### src/rtl/genius_core.sv
// rtl/genius_core.sv - Simon-style memory game engine: sequence growth, playback and press checking
module genius_core #(
  parameter int          CHANNELS      = 4,
  parameter int          MAX_LEN       = 16,
  parameter int          SHOW_TICKS    = 50_000_000,
  parameter int          GAP_TICKS     = 12_500_000,
  parameter int          TIMEOUT_TICKS = 250_000_000,
  parameter logic [15:0] SEED          = 16'hACE1,
  localparam int         CW            = $clog2(CHANNELS),
  localparam int         LW            = $clog2(MAX_LEN + 1)
) (
  input  logic                clock,
  input  logic                reset_n,
  input  logic                start,
  input  logic [CHANNELS-1:0] btn,
  output logic [CHANNELS-1:0] lamp,
  output logic [LW-1:0]       level,
  output logic [2:0]          phase,
  output logic                win,
  output logic                lose
);

  // one timer serves all three waits, so it is sized for the longest of them
  localparam int TMAX_SG = (SHOW_TICKS > GAP_TICKS) ? SHOW_TICKS : GAP_TICKS;
  localparam int TMAX    = (TMAX_SG > TIMEOUT_TICKS) ? TMAX_SG : TIMEOUT_TICKS;
  localparam int TW      = $clog2(TMAX + 1);
  localparam logic [CHANNELS-1:0] ONE = {{(CHANNELS-1){1'b0}}, 1'b1};

  typedef enum logic [2:0] {
    S_IDLE     = 3'd0,
    S_ADD      = 3'd1,
    S_SHOW_ON  = 3'd2,
    S_SHOW_OFF = 3'd3,
    S_INPUT    = 3'd4,
    S_WIN      = 3'd5,
    S_LOSE     = 3'd6
  } state_t;

  state_t               state, state_d;
  logic [LW-1:0]        level_d;
  logic [LW-1:0]        idx, idx_d;
  logic [TW-1:0]        timer, timer_d;
  logic [15:0]          lfsr;
  logic                 mem_we;
  // depth rounded to a power of two so level/idx index it without truncation
  logic [CW-1:0]        mem [0:(1<<LW)-1];
  logic [CHANNELS-1:0]  exp_oh;
  logic                 last;

  assign exp_oh = ONE << mem[idx];
  assign last   = (idx == level - LW'(1));

  // free-running LFSR, taps x^16+x^14+x^13+x^11+1; runs in every state so start timing seeds the game
  always_ff @(posedge clock or negedge reset_n) begin
    if (!reset_n) lfsr <= SEED;
    else          lfsr <= {lfsr[0] ^ lfsr[2] ^ lfsr[3] ^ lfsr[5], lfsr[15:1]};
  end

  // sequence memory: written once per round in ADD, read asynchronously, never cleared
  always_ff @(posedge clock) begin
    if (mem_we) mem[level] <= lfsr[CW-1:0];
  end

  // state, level, step index and timer registers
  always_ff @(posedge clock or negedge reset_n) begin
    if (!reset_n) begin
      state <= S_IDLE;
      level <= '0;
      idx   <= '0;
      timer <= '0;
    end else begin
      state <= state_d;
      level <= level_d;
      idx   <= idx_d;
      timer <= timer_d;
    end
  end

  // next-state logic: playback pacing, press checking, timeout and game outcome
  always_comb begin
    state_d = state;
    level_d = level;
    idx_d   = idx;
    timer_d = timer;
    mem_we  = 1'b0;
    case (state)
      S_IDLE, S_WIN, S_LOSE: begin
        if (start) begin
          level_d = '0;
          state_d = S_ADD;
        end
      end
      S_ADD: begin
        mem_we  = 1'b1;
        level_d = level + LW'(1);
        idx_d   = '0;
        timer_d = '0;
        state_d = S_SHOW_ON;
      end
      S_SHOW_ON: begin
        if (timer == TW'(SHOW_TICKS - 1)) begin
          timer_d = '0;
          state_d = S_SHOW_OFF;
        end else begin
          timer_d = timer + TW'(1);
        end
      end
      S_SHOW_OFF: begin
        if (timer == TW'(GAP_TICKS - 1)) begin
          timer_d = '0;
          if (last) begin
            idx_d   = '0;
            state_d = S_INPUT;
          end else begin
            idx_d   = idx + LW'(1);
            state_d = S_SHOW_ON;
          end
        end else begin
          timer_d = timer + TW'(1);
        end
      end
      S_INPUT: begin
        // a press in the timeout cycle wins over the timeout
        if (btn != '0) begin
          if (btn == exp_oh) begin
            if (!last) begin
              idx_d   = idx + LW'(1);
              timer_d = '0;
            end else if (level == LW'(MAX_LEN)) begin
              state_d = S_WIN;
            end else begin
              state_d = S_ADD;
            end
          end else begin
            state_d = S_LOSE;
          end
        end else if (timer == TW'(TIMEOUT_TICKS - 1)) begin
          state_d = S_LOSE;
        end else begin
          timer_d = timer + TW'(1);
        end
      end
      default: state_d = S_IDLE;
    endcase
  end

  // lamp decode: current playback step while showing, all lit on a win
  always_comb begin
    lamp = '0;
    case (state)
      S_SHOW_ON: lamp = exp_oh;
      S_WIN:     lamp = '1;
      default:   lamp = '0;
    endcase
  end

  assign phase = state;
  assign win   = (state == S_WIN);
  assign lose  = (state == S_LOSE);

endmodule

### config.mk
export PLATFORM = ihp-sg13g2
export DESIGN_NAME = genius_core
export DESIGN_NICKNAME = d
export VERILOG_FILES = /design/src/rtl/genius_core.sv
export SDC_FILE = /design/constraint.sdc
export NUM_CORES = 1
export LEC_CHECK = 0
export ABC_AREA = 1
export CAP_MARGIN = 0
export CORE_AREA = 18 18 157 160
export CTS_CLUSTER_DIAMETER = 200
export DETAILED_ROUTE_END_ITERATION = 10
export DIE_AREA = 0 0 175 178
export DONT_BUFFER_PORTS = 1
export PLACE_DENSITY = 0.82
export SETUP_SLACK_MARGIN = 0.02
export SLEW_MARGIN = 10
export SYNTH_ARGS = -nofsm -noshare
export SYNTH_HDL_FRONTEND = slang
export SYNTH_SLANG_ARGS = --single-unit
### constraint.sdc
create_clock -name clock -period 2.3 [get_ports clock]
set_input_delay 0.23 -clock clock [delete_from_list [all_inputs] [get_ports clock]]
set_output_delay 0.23 -clock clock [all_outputs]
set_load 0.03 [all_outputs]
==> impl_metrics.csv, run 1 <==
group,metric,value,unit
timing,max_slew_margin,0.804,
logic_synthesis,synth_commonest_cells,"nand2_1 (288), dfrbpq_1 (121), o21ai_1 (85)",
logic_synthesis,ys_seq_elements,121,
worst_setup_path,crit_type,"reg -> reg",
logic_synthesis,yosysTopAreaCell,"dfrbpq_1",
finish,antenna-diode-count,0,
die,num_rows,37,
timing,tns,0,ns
timing,drv_slew,0,
placed_design,portBuffers,0,
global_route,grt_pass1_vias,5784,
placed_design,placed_area,12600,sq um
timing,fin_crit,2.11,ns
pwr,ir_worst_vdd,0.0176,V
run_status,status,"finished with violations",
logic_synthesis,ys_seq_area_frac,0.495,
cts,cts_num_sinks,121,
die,coreArea,19400,sq um
worst_setup_path,path_max_fanout,8,
worst_setup_path,crit_required,2.54,ns
logic_synthesis,netlist_top_cells_area,"dfrbpq_1 (50%), nand2_1 (17%), o21ai_1 (6.4%)",
cts,clk_latency,0.37,ns
placed_design,place_ws,0.148,ns
worst_setup_path,timing.rr.start,"idx[0]",
cts,root_buffer,"buf_8",
placed_design,place.gp.congestion,0.468,
timing,finalHoldViolations,0,
worst_setup_path,endpoint,"timer[8]",
pwr,p_leak,411,nW
logic_synthesis,yosysMostFrequentCell,"nand2_1",
routing,first_pass_iters,5,
worst_setup_path,reg2reg_depth,22,
routing,wl_metal4,1.70,mm
cts,cts_tree,"built",
timing,finalSetupViolations,0,
routing,drc,0,
worst_setup_path,end_kind,"flip-flop",
routing,drtIter0Drc,470,
routing,vias,6083,
die,pin_count,21,
global_route,antenna_found_initial,0,
timing,fin_ws,0.189,ns
routing,wl_metal2,12.1,mm
timing,worstMarginPinSlew,0.492,ns
finish,area_growth_syn_to_layout,18.9,%
timing,period_share,0.918,
logic_synthesis,synth_cell_type_count,28,
placed_design,dp_hpwl,16.7,mm
job,drv_cap,0,
pwr,p_per_area,549,nW/um^2
global_route,grt_max_degree,45,
global_route,grt_use_total,0.104,
logic_synthesis,synth-main-ff-cell,"dfrbpq_1",
routing,wl_metal3,10.2,mm
routing,ant_nets,0,
global_route,grt_pass1_wl,37.2,mm
cts,htree_levels,5,
timing,fmax,0.474,GHz
worst_setup_path,crit_start,"idx[0]",
cts,clkTransAtPathRegs,0.02,ns
die,die_y,178,um
logic_synthesis,synth.top_cell.area_share,0.495,
routing,wl,24.0,mm
worst_hold_path,hold-path-cell-count,3,
routing,vias_per_cell,6.00,
finish,nets,1016,
timing,fin_worst_skew,0.00723,ns
finish,fin_area,14200,sq um
worst_setup_path,ff2ff_setup_slack,0.19,ns
finish,drive_above_1_share,0.0819,
die,start_util,0.617,
cts,cts.path.max_buffers,3,
die,tap_cells,0,
worst_hold_path,hold_path_class,"in -> reg",
routing,routedWlPerCell,23.7,um
logic_synthesis,syn_area_per_cell,13.8,sq um
worst_setup_path,critPathLaunchType,"flip-flop",
timing,drv_fanout,1,
worst_setup_path,timing.rr.end,"timer[8]",
worst_setup_path,cp.arrival,2.36,ns
cts,cts-buffers-inserted,49,
global_route,overflow,0,
logic_synthesis,synth_area,12000,sq um
die,dieWidth,175,um
run_status,violations,"fanout limit",
logic_synthesis,ys_warn_count,1,
die,fp.dieArea,31200,sq um
logic_synthesis,synth_cells,866,
cells in the final DEF (no fill, tap or decap), types with 17 or more instances in the layout:
| cell | netlist | layout |
|---|---|---|
| xnor2_1 | 17 | 17 |
| nand2b_1 | 27 | 27 |
| a21oi_1 | 33 | 33 |
| nor3_1 | 18 | 18 |
| nand3_1 | 67 | 67 |
| tiehi | 1 | 64 |
| buf_8 | 1 | 34 |
| nand2_1 | 288 | 279 |
| buf_1 | 20 | 44 |
| o21ai_1 | 85 | 85 |
| nor2_1 | 49 | 49 |
| inv_1 | 77 | 84 |
| dfrbpq_1 | 121 | 121 |
final cells by class:
| cell class | count | area, sq um |
|---|---|---|
| fill | 883 | 5160 |
| sequential | 121 | 5930 |
| timing repair buffer | 63 | 526 |
| clock buffer | 49 | 1500 |
| clock inverter | 7 | 38.1 |
| tie | 64 | 464 |
| inverter | 77 | 419 |
| multi-input combinational | 633 | 5360 |
worst min-delay path by stage:
| stage | startpoint | endpoint | slack [ns] |
|---|---|---|---|
| after floorplan | lfsr[11] | lfsr[10] | 0.18 |
| after global placement | lfsr[11] | lfsr[10] | 0.19 |
| after detailed placement | lfsr[4] | lfsr[3] | 0.19 |
| after CTS | start | level[2] | 0.08 |
| after global routing | start | level[2] | 0.10 |
| final | start | level[2] | 0.1 |
where the power goes:
group          total [mW]  internal (mW)  switching (mW)
Sequential           3.44           3.25           0.194
Combinational        1.50          0.500            1.00
Clock                2.88           2.07           0.811
metrics by stage:
step	utilization	total power [mW]	instances	hold WS [ns]
after floorplan	-	4.43	929	0.184
after global placement	0.647	4.83	947	0.185
after detailed placement	0.647	4.85	947	0.185
after CTS	0.728	7.77	1005	0.0815
after global routing	0.734	8.15	1014	0.104
final	0.734	7.82	1014	0.0971
registers in the layout, indices dropped and copies added (netlist names):
name	flops
level	5
lfsr	16
idx	5
timer	28
phase	3
mem	64
per-layer routing:
| metal | vias to the layer above | track usage | part of all wire |
|---|---|---|---|
| Metal1 | 3112 | - | - |
| Metal2 | 2687 | 0.270 | 0.50 |
| Metal3 | 280 | 0.157 | 0.43 |
| Metal4 | 4 | 0.00564 | 0.071 |
| Metal5 | - | 0 | 0.00087 |
worst max-delay path: stages, from the launching register on:
cell and delay, ns:
dfrbpq_1 0.22, buf_2 0.14, buf_2 0.14, nand3_1 0.09, nand2_1 0.05, nor2_1 0.05, a21oi_1 0.08, nand2_1 0.12
nand2_1 0.06, nand2_1 0.08, nand2_2 0.09, nand2_2 0.07, nand2_1 0.05, nand2_1 0.05, nand2_1 0.06, inv_1 0.03
nand2_1 0.04, nand3_1 0.15, nand2_2 0.09, buf_4 0.13, buf_2 0.11, nand2_1 0.07, nand2_1 0.05
what timing repair did:
action                                  in CTS  in global routing
resized for setup                            0                 16
endpoints found under the hold margin       44                  0
setup buffers                                0                  0
hold buffers                                 2                  0
endpoints found under the setup margin       0                 33
kinds of logic after synthesis:
family / count (synthesis) / synth area share
simple gates: 488 / 0.324
other cells: 1 / 0.000606
flops: 121 / 0.495
buf+inv: 111 / 0.0594
compound gates: 125 / 0.0962
xor+xnor: 20 / 0.0243
Note: power is estimated with default switching activity, not from simulation.
==> inputs of run 2 (changes only) <==
==> constraint.sdc (replaced) <==
create_clock -name clock -period 2.3 [get_ports clock]
set_input_delay 0.46 -clock clock [delete_from_list [all_inputs] [get_ports clock]]
set_output_delay 0.46 -clock clock [all_outputs]
set_load 0.03 [all_outputs]
==> impl_metrics.csv, run 2 (synthesized netlist as in run 1, its figures left out) <==
group,metric,value,unit
pwr,p_per_area,551,nW/um^2
cts,cts_num_sinks,121,
timing,drv_fanout,1,
die,die_y,178,um
die,num_rows,37,
finish,nets,1013,
worst_setup_path,crit_required,1.84,ns
cts,root_buffer,"buf_8",
timing,period_share,0.969,
routing,wl_metal4,1.58,mm
job,drv_cap,0,
pwr,p_comb_frac,0.200,
finish,largest-register,"mem",
timing,drv_slew,0,
global_route,grt_use_total,0.103,
routing,first_pass_iters,4,
routing,ant_nets,0,
timing,fmax,0.449,GHz
die,fp.dieArea,31200,sq um
finish,largest_reg_flops,64,
placed_design,portBuffers,0,
worst_setup_path,end_kind,"primary output",
timing,worstMarginPinSlew,0.475,ns
routing,vias_per_cell,6.03,
finish,post-route-util,0.738,
pwr,switching_share,0.256,
finish,drive_above_1_share,0.0930,
finish,final_common_cell,"nand2_1",
run_status,violations,"fanout limit",
timing,finalSetupViolations,0,
cts,cts.path.max_buffers,3,
pwr,p_int,5.87,mW
placed_design,place_ws,0.102,ns
global_route,grt_max_degree,58,
routing,routedWlPerCell,23.7,um
finish,reg_top3,"mem (64), timer (28), lfsr (16)",
routing,vias,6094,
finish,layout_common_cells,"nand2_1 (278), dfrbpq_1 (120), o21ai_1 (85)",
global_route,grt_pass1_vias,5891,
pwr,p_switching,2.02,mW
cts,clkTransAtPathRegs,0.02,ns
cts,clk_latency,0.36,ns
cts,htree_levels,5,
pwr,pwr-share-clk,0.366,
placed_design,place.gp.congestion,0.459,
pwr,ir_worst_vdd,0.0221,V
worst_setup_path,crit_type,"reg -> out",
timing,max_slew_margin,0.811,
timing,fin_worst_skew,0.00755,ns
die,tap_cells,0,
die,dieWidth,175,um
cts,cts-buffers-inserted,49,
worst_hold_path,hold_path_class,"reg -> reg",
worst_setup_path,path_max_fanout,6,
routing,drtIter0Drc,403,
placed_design,dp_hpwl,16.8,mm
finish,antenna-diode-count,0,
cts,cts_tree,"built",
pwr,p_leak,419,nW
routing,drc,0,
die,start_util,0.617,
global_route,antenna_found_initial,0,
routing,wl_metal3,10.1,mm
run_status,status,"finished with violations",
finish,fin_area,14300,sq um
routing,wl_metal2,12.2,mm
worst_setup_path,critPathLaunchType,"flip-flop",
timing,fin_crit,2.23,ns
timing,finalHoldViolations,0,
die,coreArea,19400,sq um
pwr,total_power,7.89,mW
placed_design,placed_area,12500,sq um
worst_setup_path,cp.arrival,1.77,ns
die,pin_count,21,
timing,tns,0,ns
routing,wl,24.0,mm
global_route,grt_pass1_wl,37.1,mm
finish,nFillCells,835,
finish,area_growth_syn_to_layout,19.7,%
timing,fin_ws,0.0710,ns
routing,routed.top_layer,"Metal5",
global_route,overflow,0,
pwr,power_frac_seq,0.434,
[run 2: cell type report]
type | count | area (sq um) | area share
sequential | 121 | 5930 | 0.414
tie | 64 | 464 | 0.0324
multi-input combinational | 633 | 5380 | 0.376
clock buffer | 49 | 1500 | 0.105
clock inverter | 7 | 38.1 | 0.00266
timing repair buffer | 60 | 582 | 0.0407
inverter | 77 | 425 | 0.0296
[run 2: final timing paths]
kind | startpoint | endpoint | slack (ns) | cells past startpoint
setup / recovery | idx[1] | lamp[2] | 0.07 | 13
hold / removal | lfsr[7] | lfsr[6] | 0.19 | 0
setup reg to reg | idx[1] | timer[22] | 0.18 | 21
hold reg to reg | lfsr[7] | lfsr[6] | 0.19 | 0
max in group asynchronous | reset_n | lfsr[2] | 2.06 | 0
min in group asynchronous | reset_n | timer[4] | 0.20 | 0
[run 2: metal layers]
| layer | up-vias | track usage |
|---|---|---|
| Metal5 | - | 0 |
| Metal1 | 3093 | - |
| Metal3 | 289 | 0.156 |
| Metal2 | 2707 | 0.265 |
| Metal4 | 5 | 0.00490 |
[run 2: stage by stage]
step	hold WS [ns]	std cells
after floorplan	0.184	929
after global placement	0.184	946
after detailed placement	0.184	946
after CTS	0.190	1002
after global routing	0.180	1011
final	0.191	1011
[run 2: what timing repair did]
action,in CTS,in global routing
setup buffers,0,9
hold buffers,0,0
pin swaps,1,11
resized for setup,10,30
setup endpoints to repair,12,28
[run 2: power groups by stage]
stage          logic (mW)  registers, mW  clock network [mW]
6_report             1.58           3.43                2.88
5_1_grt              1.74           3.45                3.01
4_1_cts              1.42           3.43                2.90
3_5_place_dp         1.40           3.44                   0
3_3_place_gp         1.37           3.44                   0
2_1_floorplan        1.03           3.39                   0
[run 2: critical path: stages, from the launching register on]
cell and delay, ns:
dfrbpq_1 0.20, buf_8 0.09, buf_4 0.10, nand2_2 0.09, nor2b_1 0.12, nor2_1 0.08, a21oi_1 0.08, nand2_1 0.08
nand2_1 0.05, nand2_1 0.07, nand2_2 0.09, nand2_2 0.08, o21ai_1 0.13, buf_2 0.15
==> inputs of run 3 (changes only) <==
--- a/config.mk
+++ b/config.mk
@@ -7,12 +7,12 @@
 export LEC_CHECK = 0
 export ABC_AREA = 1
 export CAP_MARGIN = 0
-export CORE_AREA = 18 18 157 160
+export CORE_AREA = 18 18 155 158
 export CTS_CLUSTER_DIAMETER = 200
 export DETAILED_ROUTE_END_ITERATION = 10
-export DIE_AREA = 0 0 175 178
+export DIE_AREA = 0 0 173 176
 export DONT_BUFFER_PORTS = 1
-export PLACE_DENSITY = 0.82
+export PLACE_DENSITY = 0.84
 export SETUP_SLACK_MARGIN = 0.02
 export SLEW_MARGIN = 10
 export SYNTH_ARGS = -nofsm -noshare
==> constraint.sdc (replaced) <==
create_clock -name clock -period 2.86 [get_ports clock]
set_input_delay 0.572 -clock clock [delete_from_list [all_inputs] [get_ports clock]]
set_output_delay 0.572 -clock clock [all_outputs]
set_load 0.03 [all_outputs]
==> impl_metrics.csv, run 3 (synthesized netlist as in run 1, its figures left out) <==
group,metric,value,unit
pwr,p_int,3.80,mW
finish,nFillCells,872,
placed_design,portBuffers,0,
die,fp.dieArea,30400,sq um
timing,max_slew_margin,0.788,
timing,fmax,0.375,GHz
placed_design,dp_hpwl,16.2,mm
worst_hold_path,whs_endpoint,"lfsr[5]",
routing,drc,0,
placed_design,place.gp.congestion,0.492,
worst_setup_path,cp.arrival,2.09,ns
worst_setup_path,cp_common_cell,"nand2_1",
cts,root_buffer,"buf_4",
global_route,grt_max_degree,58,
routing,wl_metal4,1.28,mm
pwr,total_power,5.22,mW
routing,wl_metal2,10.9,mm
placed_design,placed_area,12400,sq um
die,num_rows,36,
pwr,power_frac_seq,0.530,
worst_hold_path,hold_path_class,"reg -> reg",
run_status,violations,"fanout limit",
cts,cts_num_sinks,121,
die,die_y,176,um
die,tap_cells,0,
timing,tns,0,ns
timing,fin_worst_skew,0.0128,ns
cts,clkTransAtPathRegs,0.04,ns
routing,vias,6010,
routing,vias_per_cell,6.10,
run_status,status,"finished with violations",
worst_setup_path,reg2reg_depth,20,
worst_setup_path,timing.rr.start,"idx[0]",
routing,wl_metal3,9.80,mm
timing,drv_slew,0,
timing,finalHoldViolations,0,
cts,cts_resized,0,
timing,finalSetupViolations,0,
routing,ant_nets,0,
worst_setup_path,path_max_fanout,8,
pwr,p_leak,393,nW
worst_hold_path,min_from,"lfsr[6]",
pwr,ir_worst_vdd,0.0120,V
finish,largest_reg_flops,64,
worst_setup_path,critPathTopFamily,"simple AND/OR/NAND/NOR gates",
die,coreArea,18600,sq um
routing,routed.top_layer,"Metal5",
worst_setup_path,crit_type,"reg -> out",
finish,area_growth_syn_to_layout,11.1,%
cts,cts-buffers-inserted,49,
routing,wl,22.1,mm
worst_setup_path,cp.buffers_inverters,2,
cts,cts_tree,"built",
finish,nets,988,
die,pin_count,21,
worst_setup_path,path_cells,"buf_2 -> buf_2 -> nand2b_1 -> nand3_1 -> a21oi_1 -> nand2_1 -> nand2_1 -> nand2_1 -> nand2_1 -> nand2_1 -> o21ai_1",
worst_setup_path,slowest_delay,0.33,ns
global_route,grt_use_total,0.0994,
finish,drive_above_1_share,0.0669,
finish,final_common_cell,"nand2_1",
worst_hold_path,hold-path-cell-count,0,
finish,reg_top3,"mem (64), timer (28), lfsr (16)",
routing,drtIter0Drc,393,
cts,htree_levels,5,
cts,clk_latency,0.43,ns
global_route,grt_pass1_wl,35.7,mm
cts,postCtsSetupBuffers,0,
timing,worstMarginPinSlew,0.531,ns
timing,period_share,0.932,
finish,fin_area,13300,sq um
finish,post-route-util,0.717,
cts,ctsHoldBuffers,0,
routing,routedWlPerCell,22.4,um
pwr,p_per_area,392,nW/um^2
die,start_util,0.645,
global_route,grt_pass1_vias,5798,
worst_setup_path,critPathLaunchType,"flip-flop",
timing,grt_setup_unrepaired,"true",
pwr,switching_share,0.272,
pwr,p_switching,1.42,mW
timing,drv_fanout,1,
worst_setup_path,ff2ff_setup_slack,0.44,ns
timing,fin_crit,2.67,ns
global_route,antenna_found_initial,0,
finish,layout_common_cells,"nand2_1 (288), dfrbpq_1 (121), o21ai_1 (85)",
worst_setup_path,timing.rr.end,"timer[1]",
timing,whs,0.192,ns
worst_setup_path,end_kind,"primary output",
routing,first_pass_iters,4,
cts,cts.path.max_buffers,3,
worst_setup_path,slowest_stage,"o21ai_1",
job,drv_cap,0,
finish,largest-register,"mem",
finish,antenna-diode-count,0,
pwr,pwr-share-clk,0.257,
pwr,p_comb_frac,0.213,
global_route,overflow,0,
die,dieWidth,173,um
worst_setup_path,crit_required,2.29,ns
[run 3: cell count changes in the layout (fill, tap and decap cells not counted), sizes merged]
cell / change
buf: -25
[run 3: how the worst max path moves through the flow]
stage,start,to,slack [ns],cells after the start
floorplan,idx[0],lamp[1],1.05,13
global placement,idx[0],timer[4],0.53,19
detailed placement,idx[1],timer[5],0.43,19
CTS,idx[1],lamp[2],0.11,10
global route,idx[0],lamp[2],0.01,11
finish,idx[0],lamp[2],0.19,11
[run 3: per-stage QoR]
stage / instances / setup slack [ns]
2_1_floorplan: 929 / 1.05
3_3_place_gp: 930 / 0.533
3_5_place_dp: 930 / 0.431
4_1_cts: 986 / 0.111
5_1_grt: 986 / 0.0120
6_report: 986 / 0.193
[run 3: worst register-to-register path: cells and delay by family, from the launching register on]
kind | cells | stage delay (ns)
AOI/OAI and AO/OA | 1 | 0.15
buffers and inverters | 4 | 0.53
DFF | 1 | 0.25
and+or+nand+nor | 15 | 1.34
[run 3: per-layer routing]
layer | GRT usage | up-vias
Metal5 | 0 | -
Metal4 | 0.00435 | 7
Metal3 | 0.155 | 242
Metal2 | 0.251 | 2710
Metal1 | - | 3051
[run 3: area by class of cell]
| class | count | area (sq um) | share of cell area |
|---|---|---|---|
| clock buffer | 49 | 856 | 0.0644 |
| inverter | 77 | 423 | 0.0318 |
| timing repair buffer | 35 | 267 | 0.0201 |
| clock inverter | 7 | 38.1 | 0.00286 |
| tie | 64 | 464 | 0.0349 |
| sequential | 121 | 5930 | 0.446 |
| multi-input combinational | 633 | 5330 | 0.400 |
[run 3: power by group through the flow]
stage / registers (mW) / logic, mW / clock network, mW
after floorplan: 2.73 / 0.831 / 0
after global placement: 2.78 / 1.03 / 0
after detailed placement: 2.79 / 1.08 / 0
after CTS: 2.76 / 1.09 / 1.35
after global routing: 2.78 / 1.25 / 1.44
final: 2.76 / 1.11 / 1.34
